[config.mk]
export PLATFORM = asap7
export DESIGN_NAME = l2_arbiter_flat
export DESIGN_NICKNAME = d
export VERILOG_FILES = /design/src/rtl/l2_arbiter_if.sv /design/src/rtl/l2_arbiter.sv /design/src/flat_wrapper.sv
export SDC_FILE = /design/constraint.sdc
export NUM_CORES = 1
export LEC_CHECK = 0
export BUFFER_PORTS_ARGS = -buffer_cell BUFx2_ASAP7_75t_R
export CAP_MARGIN = 10
export CORE_AREA = 1 1 23.1 23.3
export CORNER = TC
export DETAILED_ROUTE_END_ITERATION = 16
export DIE_AREA = 0 0 24.1 24.3
export PLACE_DENSITY = 0.57
export SETUP_SLACK_MARGIN = 10.0
export SYNTH_ARGS = -nofsm -noshare
export SYNTH_HDL_FRONTEND = slang
export SYNTH_SLANG_ARGS = --single-unit
[constraint.sdc]
# times in ps, capacitances in fF
create_clock -name clk -period 270 [get_ports clk]
set_input_delay 40.5 -clock clk [delete_from_list [all_inputs] [get_ports clk]]
set_output_delay 40.5 -clock clk [all_outputs]
set_load 2 [all_outputs]
[src/rtl/l2_arbiter_if.sv]
// ============================================================================
// Module      : l2_arbiter_if
// Description : Bundles the icache, dcache and L2 handshake/bus signals seen by
//               the L2 arbiter. The arbiter uses the slave view and the
//               environment uses the master view.
// Revision    : 1.0  initial release
// ============================================================================
`default_nettype none

interface l2_arbiter_if #(
    parameter int ADDR_W = 16,
    parameter int LINE_W = 128
);
    logic              icache_L2_read;
    logic [ADDR_W-1:0] icache_L2_address;
    logic [LINE_W-1:0] icache_L2_rdata;
    logic              icache_L2_resp;

    logic              dcache_L2_read;
    logic              dcache_L2_write;
    logic [ADDR_W-1:0] dcache_L2_address;
    logic [LINE_W-1:0] dcache_L2_wdata;
    logic [LINE_W-1:0] dcache_L2_rdata;
    logic              dcache_L2_resp;

    logic              L2_read;
    logic              L2_write;
    logic [ADDR_W-1:0] L2_address;
    logic [LINE_W-1:0] L2_wdata;
    logic [LINE_W-1:0] L2_rdata;
    logic              L2_resp;

    modport slave (
        input  icache_L2_read, icache_L2_address,
        input  dcache_L2_read, dcache_L2_write, dcache_L2_address, dcache_L2_wdata,
        input  L2_rdata, L2_resp,
        output icache_L2_rdata, icache_L2_resp,
        output dcache_L2_rdata, dcache_L2_resp,
        output L2_read, L2_write, L2_address, L2_wdata
    );

    modport master (
        output icache_L2_read, icache_L2_address,
        output dcache_L2_read, dcache_L2_write, dcache_L2_address, dcache_L2_wdata,
        output L2_rdata, L2_resp,
        input  icache_L2_rdata, icache_L2_resp,
        input  dcache_L2_rdata, dcache_L2_resp,
        input  L2_read, L2_write, L2_address, L2_wdata
    );
endinterface

`default_nettype wire

[src/rtl/l2_arbiter.sv]
// ============================================================================
// Module      : l2_arbiter
// Description : Multiplexes the icache fill port and dcache fill/write-back port
//               onto one L2 port. Fixed dcache priority by default; defining
//               L2_ARB_ROUND_ROBIN_EN enables round-robin tie breaking.
// Revision    : 1.0  initial release
// ============================================================================
`default_nettype none

module l2_arbiter #(
    parameter int ADDR_W = 16,
    parameter int LINE_W = 128
) (
    input  wire logic    clk,
    input  wire logic    rst_n,
    l2_arbiter_if.slave  bus,
    output logic         grant_d
);

    typedef enum logic [1:0] {
        IDLE    = 2'd0,
        SERVE_I = 2'd1,
        SERVE_D = 2'd2
    } state_t;

    state_t            r_state;
    state_t            w_next_state;
    logic              r_l2_read;
    logic              r_l2_write;
    logic [ADDR_W-1:0] r_l2_address;
    logic [LINE_W-1:0] r_l2_wdata;
    logic              w_l2_read;
    logic              w_l2_write;
    logic [ADDR_W-1:0] w_l2_address;
    logic [LINE_W-1:0] w_l2_wdata;
    logic              w_req_i;
    logic              w_req_d;
    logic              w_pick_d;

    assign w_req_i = bus.icache_L2_read;
    assign w_req_d = bus.dcache_L2_read | bus.dcache_L2_write;

`ifdef L2_ARB_ROUND_ROBIN_EN
    logic r_rr_last;  // 0 = icache served last, 1 = dcache served last

    assign w_pick_d = w_req_d & (~w_req_i | ~r_rr_last);

    always_ff @(posedge clk or negedge rst_n) begin
        if (!rst_n) begin
            r_rr_last <= 1'b0;
        end else if (r_state == IDLE && w_next_state == SERVE_D) begin
            r_rr_last <= 1'b1;
        end else if (r_state == IDLE && w_next_state == SERVE_I) begin
            r_rr_last <= 1'b0;
        end
    end
`else
    assign w_pick_d = w_req_d;
`endif

    always_ff @(posedge clk or negedge rst_n) begin
        if (!rst_n) begin
            r_state      <= IDLE;
            r_l2_read    <= 1'b0;
            r_l2_write   <= 1'b0;
            r_l2_address <= '0;
            r_l2_wdata   <= '0;
        end else begin
            r_state      <= w_next_state;
            r_l2_read    <= w_l2_read;
            r_l2_write   <= w_l2_write;
            r_l2_address <= w_l2_address;
            r_l2_wdata   <= w_l2_wdata;
        end
    end

    // Requests are only sampled in IDLE, so the mandatory IDLE cycle after a
    // response keeps a still-asserted request from being re-granted.
    always_comb begin
        w_next_state = r_state;
        w_l2_read    = r_l2_read;
        w_l2_write   = r_l2_write;
        w_l2_address = r_l2_address;
        w_l2_wdata   = r_l2_wdata;
        case (r_state)
            IDLE: begin
                if (w_pick_d) begin
                    w_next_state = SERVE_D;
                    w_l2_write   = bus.dcache_L2_write;
                    w_l2_read    = bus.dcache_L2_read & ~bus.dcache_L2_write;
                    w_l2_address = bus.dcache_L2_address;
                    w_l2_wdata   = bus.dcache_L2_wdata;
                end else if (w_req_i) begin
                    w_next_state = SERVE_I;
                    w_l2_write   = 1'b0;
                    w_l2_read    = 1'b1;
                    w_l2_address = bus.icache_L2_address;
                    w_l2_wdata   = '0;
                end
            end
            SERVE_I, SERVE_D: begin
                if (bus.L2_resp) begin
                    w_next_state = IDLE;
                    w_l2_read    = 1'b0;
                    w_l2_write   = 1'b0;
                    w_l2_address = '0;
                    w_l2_wdata   = '0;
                end
            end
            default: begin
                w_next_state = IDLE;
                w_l2_read    = 1'b0;
                w_l2_write   = 1'b0;
                w_l2_address = '0;
                w_l2_wdata   = '0;
            end
        endcase
    end

    assign bus.L2_read         = r_l2_read;
    assign bus.L2_write        = r_l2_write;
    assign bus.L2_address      = r_l2_address;
    assign bus.L2_wdata        = r_l2_wdata;
    assign bus.icache_L2_resp  = (r_state == SERVE_I) & bus.L2_resp;
    assign bus.dcache_L2_resp  = (r_state == SERVE_D) & bus.L2_resp;
    assign bus.icache_L2_rdata = (r_state == SERVE_I) ? bus.L2_rdata : '0;
    assign bus.dcache_L2_rdata = (r_state == SERVE_D) ? bus.L2_rdata : '0;
    assign grant_d             = (r_state == SERVE_D);

endmodule

`default_nettype wire

[src/flat_wrapper.sv]
// flat-port wrapper written by rule: the top's interface ports become plain ports
module l2_arbiter_flat 
#(
    parameter int ADDR_W = 16,
    parameter int LINE_W = 128
)
  (clk, rst_n, grant_d, bus_icache_L2_read, bus_icache_L2_address, bus_dcache_L2_read, bus_dcache_L2_write, bus_dcache_L2_address, bus_dcache_L2_wdata, bus_L2_rdata, bus_L2_resp, bus_icache_L2_rdata, bus_icache_L2_resp, bus_dcache_L2_rdata, bus_dcache_L2_resp, bus_L2_read, bus_L2_write, bus_L2_address, bus_L2_wdata);
  l2_arbiter_if #(.ADDR_W(ADDR_W), .LINE_W(LINE_W)) bus_i ();
  input  wire logic clk;
  input  wire logic rst_n;
  output logic grant_d;
  input wire logic [$bits(bus_i.icache_L2_read)-1:0] bus_icache_L2_read;
  input wire logic [$bits(bus_i.icache_L2_address)-1:0] bus_icache_L2_address;
  input wire logic [$bits(bus_i.dcache_L2_read)-1:0] bus_dcache_L2_read;
  input wire logic [$bits(bus_i.dcache_L2_write)-1:0] bus_dcache_L2_write;
  input wire logic [$bits(bus_i.dcache_L2_address)-1:0] bus_dcache_L2_address;
  input wire logic [$bits(bus_i.dcache_L2_wdata)-1:0] bus_dcache_L2_wdata;
  input wire logic [$bits(bus_i.L2_rdata)-1:0] bus_L2_rdata;
  input wire logic [$bits(bus_i.L2_resp)-1:0] bus_L2_resp;
  output wire logic [$bits(bus_i.icache_L2_rdata)-1:0] bus_icache_L2_rdata;
  output wire logic [$bits(bus_i.icache_L2_resp)-1:0] bus_icache_L2_resp;
  output wire logic [$bits(bus_i.dcache_L2_rdata)-1:0] bus_dcache_L2_rdata;
  output wire logic [$bits(bus_i.dcache_L2_resp)-1:0] bus_dcache_L2_resp;
  output wire logic [$bits(bus_i.L2_read)-1:0] bus_L2_read;
  output wire logic [$bits(bus_i.L2_write)-1:0] bus_L2_write;
  output wire logic [$bits(bus_i.L2_address)-1:0] bus_L2_address;
  output wire logic [$bits(bus_i.L2_wdata)-1:0] bus_L2_wdata;
  assign bus_i.icache_L2_read = bus_icache_L2_read;
  assign bus_i.icache_L2_address = bus_icache_L2_address;
  assign bus_i.dcache_L2_read = bus_dcache_L2_read;
  assign bus_i.dcache_L2_write = bus_dcache_L2_write;
  assign bus_i.dcache_L2_address = bus_dcache_L2_address;
  assign bus_i.dcache_L2_wdata = bus_dcache_L2_wdata;
  assign bus_i.L2_rdata = bus_L2_rdata;
  assign bus_i.L2_resp = bus_L2_resp;
  assign bus_icache_L2_rdata = bus_i.icache_L2_rdata;
  assign bus_icache_L2_resp = bus_i.icache_L2_resp;
  assign bus_dcache_L2_rdata = bus_i.dcache_L2_rdata;
  assign bus_dcache_L2_resp = bus_i.dcache_L2_resp;
  assign bus_L2_read = bus_i.L2_read;
  assign bus_L2_write = bus_i.L2_write;
  assign bus_L2_address = bus_i.L2_address;
  assign bus_L2_wdata = bus_i.L2_wdata;
  l2_arbiter #(.ADDR_W(ADDR_W), .LINE_W(LINE_W)) u_core (.clk(clk), .rst_n(rst_n), .bus(bus_i), .grant_d(grant_d));
endmodule
==> impl_metrics.csv, run 1 <==
group,metric,value,unit
route,viasPerCell,6.67,
grt,grt-ovfl-total,0,
finish,postLayoutCellArea,220,sq um
yosys,dominantRegCellSynth,"DFFASRHQNx1",
timing,slew_viol_final,0,
timing,post-route-period-util,120,%
grt,grt_pass1_wl,8.29,mm
critical_path,slowest_delay,69,ps
yosys,synth_common_cells,"AND3x1 (259), INVx1 (166), DFFASRHQNx1 (148)",
yosys,synth_area,121,sq um
min_path,min_to,"u_core.bus.L2_wdata[7]",
placement,port_buffers,698,
die,rows,82,
critical_path,crit_path_end_kind,"primary output",
yosys,yosys.area.top_type,"DFFASRHQNx1",
cts,root_buffer,"BUFx8",
grt,grt_max_degree,39,
cts,clk_pin_slew,13,ps
finish,num_antenna_cells,0,
yosys,synth.most_common_cell,"AND3x1",
critical_path,regToRegSetupSlack,-34,ps
critical_path,critPathLaunchType,"register",
timing,finClkSkew,4.63,ps
cts,numCtsBuffers,17,
power_and_ir_drop,leakagePower,196,nW
yosys,syn_area_per_cell,0.138,sq um
timing,period_needed,323,ps
timing,setup_viol,405,
route,drt_iter0_markers,304,
yosys,yosys.area.top_type_share,46.3,%
critical_path,crit_arrival,282,ps
route,wl_per_cell,2.82,um
grt,grt_pass1_vias,13400,
min_path,whs_path_depth,3,
placement,place_area,182,sq um
placement,finalWeightedCongestion,0.702,
min_path,hold_path_class,"in2reg",
route,drc_errors,0,
yosys,synth_cells,876,
cts,cts_sinks,148,
finish,fin_cells,2159,
yosys,synth.distinct_cells,24,
critical_path,r2r_end,"u_core.bus.L2_wdata[41]",
finish,syn_to_final_growth,81.6,%
power_and_ir_drop,power_density,22900,nW/um^2
power_and_ir_drop,finalPower,5.05,mW
finish,final_util,45.1,%
cts,htreeDepth,4,
timing,setup_tns,-14785,ps
critical_path,r2r-start,"u_core.r_state[0]",
die,die_h,24.3,um
die,fp.dieArea,586,sq um
finish,final_nets,2276,
yosys,postSynth.asyncResetShare,100,%
finish,drive_gt1_share,61.4,%
min_path,hp-start,"bus_dcache_L2_wdata[7]",
die,io_pins,699,
job,drv_cap,0,
die,core-area,488,sq um
finish,fillers,2331,
route,postRouteAntennaNets,0,
critical_path,slowest_stage,"DFFASRHQNx1",
timing,hold_viol,0,
placement,dp_slack,-0.489,ps
timing,worst_pin_slew,110,ps
status,outcome,"finished with violations",
cts,cts_tree,"built",
yosys,synth_top_cells_by_area,"DFFASRHQNx1 (46%), AND3x1 (19%), AO22x2 (15%)",
critical_path,cp_common_cell,"BUFx6f",
critical_path,worstRegToRegCells,6,
route,first_pass_iters,5,
timing,layout_setup_ws,-52.8,ps
cts,cts_buffer_depth,2,
die,fp.dieW,24.1,um
placement,placed_cells,1843,
critical_path,worstPathRequired,230,ps
cts,clkLatencyLatePin,76,ps
placement,place_hpwl,4.66,mm
route,drt-total-wl,6.08,mm
timing,fin_hold_ws,3.65,ps
yosys,seq_area_frac_synth,46.3,%
timing,maxSlewHeadroom,65.8,%
power_and_ir_drop,ir_drop,14.3,mV
yosys,yosysWarnings,1,
route,vias,14400,
timing,rsz0062_at_grt,"yes",
die,start_util,24.8,%
critical_path,path_class,"reg2out",
grt,track_usage,11.7,%
critical_path,crit_chain,"BUFx6f, BUFx6f, BUFx12f, AND3x1, BUFx3",
yosys,ys_ff_latch,148,
timing,max_freq,3.10,GHz
status,violations,"setup timing",
critical_path,critPathMaxFanout,38,
==> final cells by class <==
| type | count | area, sq um | share of cell area [%] |
|---|---|---|---|
| clock inverters | 13 | 2.03 | 0.921 |
| multi-input cells | 466 | 50.2 | 22.8 |
| repair buffers | 1034 | 87.2 | 39.6 |
| repair inverters | 1 | 0.102 | 0.0464 |
| clock buffers | 19 | 5.69 | 2.58 |
| inverters | 166 | 7.46 | 3.39 |
| tie cells | 148 | 6.47 | 2.94 |
| flip-flops and latches | 148 | 56.1 | 25.5 |
| well taps | 164 | 4.78 | 2.17 |
==> worst max-delay path, delay by kind of cell (launching register included) <==
| kind | cells | cell delay (ps) |
|---|---|---|
| and+or+nand+nor | 1 | 29 |
| DFF | 1 | 69 |
| buffers and inverters | 4 | 95 |
==> cells by family (layout without fill, tap and decap cells) <==
| kind of cell | Yosys count | after routing | synth area share (%) |
|---|---|---|---|
| AO/OA/AOI/OAI | 168 | 168 | 19.2 |
| flip-flops | 148 | 148 | 46.3 |
| buffers and inverters | 261 | 1233 | 12.9 |
| other | 1 | 148 | 0.0361 |
| AND/OR/NAND/NOR | 298 | 298 | 21.6 |
==> state kept, by name (all words and copies together) (netlist names) <==
name,flops
u_core.bus.L2_wdata,128
u_core.bus.L2_address,16
u_core.r_state,2
u_core.bus.L2_read,1
u_core.bus.L2_write,1
==> power breakdown <==
part           switching [mW]  leakage [nW]  internal [mW]
combinational            1.55           161           1.48
sequential              0.116          24.3           1.09
clock                   0.335          10.7          0.477
total                    2.00           196           3.05
==> layout by cell type (no fill, tap or decap) <==
cell type and count:
NOR2x2 1, AO32x1 1, BUFx16f 24, INVx5 2, BUFx6f 42, INVx8 3
BUFx24 2, OR3x1 16, AND3x4 7, INVx6 3, DFFASRHQNx1 148, OR2x2 1
TIEHIx1 148, OA31x2 1, OA21x2 3, CKINVDCx5p33 2, BUFx4 1, NAND2x1 17
BUFx8 3, INVx4 5, AO22x1 4, AND4x1 1, AO22x2 124, BUFx10 2
INVx1 164, CKINVDCx6p67 1, AO21x1 2, AOI21x1 16, AND2x2 1, BUFx2 808
BUFx12f 18, NOR2x1 2, OA211x2 17, BUFx4f 5, BUFx3 148, AND3x1 252
==> routing by layer <==
metal	track usage, %	up-vias	wire length [um]	share of wire [%]
M1	-	5034	-	-
M2	21.9	7383	1870	31
M3	23.0	1545	2790	46
M4	7.84	439	953	16
M5	4.75	8	447	7.4
M6	0	2	3	0.049
M7	0.124	-	6	0.099
==> worst max-delay path by stage <==
stage | start | endpoint | slack [ps] | cells after the start
floorplan | u_core.r_state[0] | u_core.bus.L2_address[10] | 20 | 6
finish | u_core.r_state[0] | bus_dcache_L2_rdata[104] | -53 | 5
CTS | u_core.r_state[0] | bus_icache_L2_rdata[127] | -52 | 5
global route | u_core.r_state[0] | bus_dcache_L2_rdata[104] | -63 | 5
detailed placement | u_core.r_state[0] | u_core.bus.L2_address[3] | -0.5 | 6
global placement | u_core.r_state[0] | u_core.bus.L2_address[3] | -0.3 | 6
==> repair_timing <==
| action | 4_1_cts | 5_1_grt |
|---|---|---|
| pin swaps | 79 | 54 |
| hold buffers | 240 | 5 |
| gates resized for setup | 106 | 121 |
| setup endpoints to repair | 379 | 405 |
| endpoints found under the hold margin | 176 | 5 |
| cloned | 11 | 13 |
| setup buffers | 6 | 10 |
Power figures use the tool's default switching activity.
==> run 2: changes to the inputs <==
RECOVER_POWER = 50   (was not set)
==> run 2 against run 1 <==
Effect of this change: sequential share of layout area about the same; cell count did not move; fmax down 0.52%; die area unchanged; the flow still finishes with violations (setup timing); largest cell class unchanged; design area shrank 0.15%; largest power group unchanged; non-clock buffer count unchanged; worst hold slack hardly changed; core utilization fell by 0.069 points; critical path type unchanged; register-to-register slack barely moved; global-route usage did not move; worst setup slack worse by 1.7 ps.
==> impl_metrics.csv, run 2 (synthesis gave the netlist of run 1 again) <==
group,metric,value,unit
grt,grt_pass1_wl,8.29,mm
timing,slew_viol_final,0,
timing,max_freq,3.08,GHz
finish,final_nets,2276,
die,rows,82,
cts,cts_tree,"built",
cts,clk_pin_slew,13,ps
timing,hold_viol,0,
finish,final_cell_mix,"BUFx2 (814), AND3x1 (252), INVx1 (164)",
placement,finalWeightedCongestion,0.702,
timing,post-route-period-util,120,%
placement,place_hpwl,4.66,mm
timing,rsz0062_at_grt,"yes",
critical_path,worstRegToRegCells,6,
route,drt-total-wl,6.07,mm
route,first_pass_iters,4,
timing,period_needed,325,ps
timing,setup_viol,405,
timing,setup_tns,-14665,ps
timing,finClkSkew,4.61,ps
finish,postLayoutCellArea,220,sq um
placement,place_area,182,sq um
critical_path,crit_path_end_kind,"primary output",
critical_path,critPathMaxFanout,38,
grt,grt-ovfl-total,0,
grt,grt_pass1_vias,13400,
critical_path,path_class,"reg2out",
cts,cts_sinks,148,
die,start_util,24.8,%
route,viasPerCell,6.68,
cts,root_buffer,"BUFx8",
min_path,hold_path_class,"in2reg",
power_and_ir_drop,leakagePower,195,nW
timing,worst_pin_slew,173,ps
route,drc_errors,0,
route,wl_per_cell,2.81,um
critical_path,critPathLaunchType,"register",
finish,final_util,45.0,%
die,fp.dieArea,586,sq um
route,postRouteAntennaNets,0,
min_path,whs_path_depth,3,
job,drv_cap,0,
die,io_pins,699,
cts,numCtsBuffers,17,
cts,clkLatencyLatePin,76,ps
finish,fillers,2336,
critical_path,crit_arrival,284,ps
grt,track_usage,11.7,%
power_and_ir_drop,ir_drop,14.3,mV
placement,port_buffers,698,
status,violations,"setup timing",
route,vias,14400,
cts,htreeDepth,4,
cts,cts_buffer_depth,2,
die,die_h,24.3,um
die,fp.dieW,24.1,um
timing,layout_setup_ws,-54.5,ps
finish,drive_gt1_share,61.4,%
grt,grt_max_degree,39,
finish,final_common_cell,"BUFx2",
timing,maxSlewHeadroom,46.0,%
placement,dp_slack,-0.489,ps
finish,num_antenna_cells,0,
finish,syn_to_final_growth,81.3,%
route,drt_iter0_markers,267,
finish,largest_reg_flops,128,
status,outcome,"finished with violations",
critical_path,worstPathRequired,230,ps
die,core-area,488,sq um
timing,fin_hold_ws,3.62,ps
power_and_ir_drop,power_density,23000,nW/um^2
==> run 2: per-layer routing <==
layer  routed length, um  track usage, %
M7                    11           0.124
M6                     4               0
M4                   944            7.84
M3                  2810            23.0
M2                  1870            21.9
M5                   423            4.75
==> run 2: layout make-up <==
cell class	count	area (sq um)	share of cell area, %
clock buffers	19	5.69	2.59
clock inverters	13	2.03	0.922
inverters	166	7.46	3.40
multi-input cells	466	50.2	22.9
flip-flops and latches	148	56.1	25.5
well taps	164	4.78	2.18
tie cells	148	6.47	2.95
repair buffers	1034	86.9	39.5
repair inverters	1	0.102	0.0464
==> run 2: worst paths after layout <==
kind	startpoint	to	slack, ps
worst max-delay path	u_core.r_state[0]	bus_dcache_L2_rdata[104]	-55
worst min-delay path	bus_dcache_L2_wdata[7]	u_core.bus.L2_wdata[7]	4
worst max register to register	u_core.r_state[0]	u_core.bus.L2_wdata[41]	-33
worst min register to register	u_core.bus.L2_address[1]	u_core.bus.L2_address[1]	57
max in group asynchronous	rst_n	u_core.bus.L2_wdata[26]	104
min in group asynchronous	rst_n	u_core.bus.L2_wdata[62]	18
==> run 2: repair_timing <==
| action | CTS | global route |
|---|---|---|
| gates cloned | 11 | 13 |
| hold buffers | 240 | 5 |
| setup buffers | 6 | 10 |
| pin swaps | 79 | 54 |
| endpoints found under the setup margin | 379 | 405 |
| endpoints found under the hold margin | 176 | 5 |
| resized for setup | 106 | 121 |
==> run 2: per-stage QoR <==
step | instances | total power [mW]
2_1_floorplan | 1023 | 2.91
3_3_place_gp | 1843 | 3.85
3_5_place_dp | 1843 | 3.86
4_1_cts | 2132 | 4.86
5_1_grt | 2159 | 5.20
6_report | 2159 | 5.05
==> run 2: where the power goes <==
group | internal [mW] | switching (mW)
clock | 0.477 | 0.335
combinational | 1.47 | 1.55
sequential | 1.09 | 0.116
total | 3.04 | 2.00
==> run 2: critical path, cell delays in order, from the launching register on <==
cell	delay, ps
DFFASRHQNx1	72
BUFx6f	32
BUFx6f	23
BUFx12f	21
AND3x1	26
BUFx3	20
==> run 3: changes to the inputs <==
clock period = 300 ps   (was 270 ps; I/O delays follow)
==> run 3 against run 2 <==
Effect of this change: the run still ends with setup timing unresolved; critical endpoint is now bus_dcache_L2_rdata[124]; critical path type unchanged; clock-buffer cell count up 2; power down 11%; sequential share of layout area up 0.74 points; sequential cell count unchanged; register-to-register slack better by 14 ps; clock power down 9.6%; worst setup slack better by 33 ps; non-clock buffer count down 58; core utilization down 1.3 points.
==> impl_metrics.csv, run 3 (synthesis gave the netlist of run 1 again) <==
group,metric,value,unit
finish,fillers,2384,
min_path,hold_path_class,"in2reg",
job,drv_cap,0,
die,rows,82,
die,start_util,24.8,%
finish,final_util,43.8,%
finish,final_nets,2218,
route,m4_length,931,um
die,fp.dieW,24.1,um
cts,clkLatencyLatePin,78,ps
cts,cts_tree,"built",
finish,multi_input_area,50.6,sq um
finish,final_common_cell,"BUFx2",
die,core-area,488,sq um
die,die_h,24.3,um
route,drt-total-wl,6.10,mm
route,postRouteAntennaNets,0,
power_and_ir_drop,p_seq_share,24.1,%
placement,finalWeightedCongestion,0.684,
cts,cts_sinks,148,
timing,layout_setup_ws,-21.5,ps
finish,drive_gt1_share,60.4,%
critical_path,worstRegToRegCells,8,
die,io_pins,699,
critical_path,r2r_end,"u_core.bus.L2_wdata[101]",
critical_path,critPathLaunchType,"register",
timing,worst_pin_slew,211,ps
timing,setup_viol,403,
timing,maxSlewHeadroom,34.1,%
power_and_ir_drop,clock_power_share,16.2,%
cts,root_buffer,"BUFx8",
finish,num_antenna_cells,0,
critical_path,worstPathRequired,255,ps
timing,setup_tns,-5001,ps
critical_path,critPathMaxFanout,22,
critical_path,slowest_delay,68,ps
route,first_pass_iters,5,
cts,numCtsBuffers,17,
placement,place_hpwl,4.61,mm
critical_path,crit_path_end_kind,"primary output",
power_and_ir_drop,power_density,21100,nW/um^2
critical_path,regToRegSetupSlack,-18,ps
cts,htreeDepth,4,
critical_path,startpoint,"u_core.r_state[1]",
timing,rsz0062_at_grt,"yes",
timing,period_needed,321,ps
min_path,hp-start,"bus_dcache_L2_address[3]",
power_and_ir_drop,switchingPower,1.79,mW
power_and_ir_drop,combPwrFrac,59.7,%
timing,max_freq,3.11,GHz
timing,post-route-period-util,107,%
status,outcome,"finished with violations",
critical_path,crit_chain,"BUFx6f, INVx8, BUFx12f, AND3x1, BUFx3",
cts,clk_pin_slew,14,ps
power_and_ir_drop,ir_drop,13.3,mV
timing,finClkSkew,7.09,ps
grt,grt_pass1_wl,8.30,mm
finish,fin_cells,2101,
timing,slew_viol_final,0,
finish,final_cell_mix,"BUFx2 (833), AND3x1 (249), INVx1 (164)",
grt,grt_pass1_vias,12800,
die,fp.dieArea,586,sq um
finish,seqCellArea,56.1,sq um
route,m3_length,2.84,mm
min_path,min_to,"u_core.bus.L2_address[3]",
route,drc_errors,0,
critical_path,path_class,"reg2out",
route,routedLengthm2,1.91,mm
timing,hold_viol,0,
placement,port_buffers,698,
min_path,whs_path_depth,4,
power_and_ir_drop,p_sw_share,39.6,%
critical_path,crit_arrival,277,ps
finish,largest_reg_flops,128,
power_and_ir_drop,leakagePower,184,nW
route,viasPerCell,6.71,
route,wl_per_cell,2.90,um
finish,syn_to_final_growth,76.2,%
route,vias,14100,
critical_path,slowest_stage,"DFFASRHQNx1",
status,violations,"setup timing",
power_and_ir_drop,intPower,2.73,mW
grt,track_usage,11.8,%
grt,grt-ovfl-total,0,
power_and_ir_drop,finalPower,4.51,mW
placement,placed_cells,1825,
route,drt_iter0_markers,352,
critical_path,r2r-start,"u_core.r_state[1]",
grt,grt_max_degree,48,
cts,cts_buffer_depth,2,
==> run 3: routing by layer <==
metal	GRT usage [%]	share of wire, %
M7	0	0.033
M5	4.92	6.8
M6	0	0
M3	22.9	47
M4	7.63	15
M2	22.9	31
==> run 3: through the flow <==
step                worst slack, ps  hold WS, ps  cell area, sq um
finish                        -21.5         2.65               214
floorplan                      50.3         23.8               128
detailed placement             5.54         58.1               179
global route                  -29.7       0.0417               214
CTS                           -19.3        0.101               210
global placement               8.70         57.8               179
==> run 3: power groups by stage <==
stage | Clock, mW | Sequential (mW) | Combinational (mW)
6_report | 0.733 | 1.09 | 2.70
5_1_grt | 0.765 | 1.10 | 2.80
4_1_cts | 0.744 | 1.09 | 2.58
3_5_place_dp | 0 | 1.10 | 2.27
3_3_place_gp | 0 | 1.10 | 2.27
2_1_floorplan | 0 | 1.09 | 1.53
==> run 3: worst max path at each step <==
stage                                            to  slack (ps)  cells past startpoint
after floorplan           u_core.bus.L2_address[10]          50                      6
after global placement      bus_icache_L2_rdata[27]           9                      4
after detailed placement   u_core.bus.L2_address[9]           6                      6
after CTS                    bus_icache_L2_rdata[9]         -19                      6
after global routing       u_core.bus.L2_wdata[114]         -30                      8
final                      bus_dcache_L2_rdata[124]         -21                      5
==> run 3: cell type report <==
class | instances | area share [%]
clock buffers | 21 | 2.83
well taps | 164 | 2.24
clock inverters | 11 | 0.628
inverters | 166 | 3.50
flip-flops and latches | 148 | 26.3
repair inverters | 1 | 0.0546
repair buffers | 976 | 37.8
tie cells | 148 | 3.03
multi-input cells | 466 | 23.7
==> run 3: critical path, delay by kind of cell, from the launching register on <==
family | cells | cell delay, ps
and+or+nand+nor | 1 | 30
DFF | 1 | 68
buffers and inverters | 4 | 93
==> run 3: repair_timing <==
action                                 CTS  global route
hold buffers                           198             9
pin swaps                               51            22
endpoints found under the hold margin  174             9
setup endpoints to repair              292           405
setup buffers                           12             4
resized for setup                      143            48
cloned                                  13             8
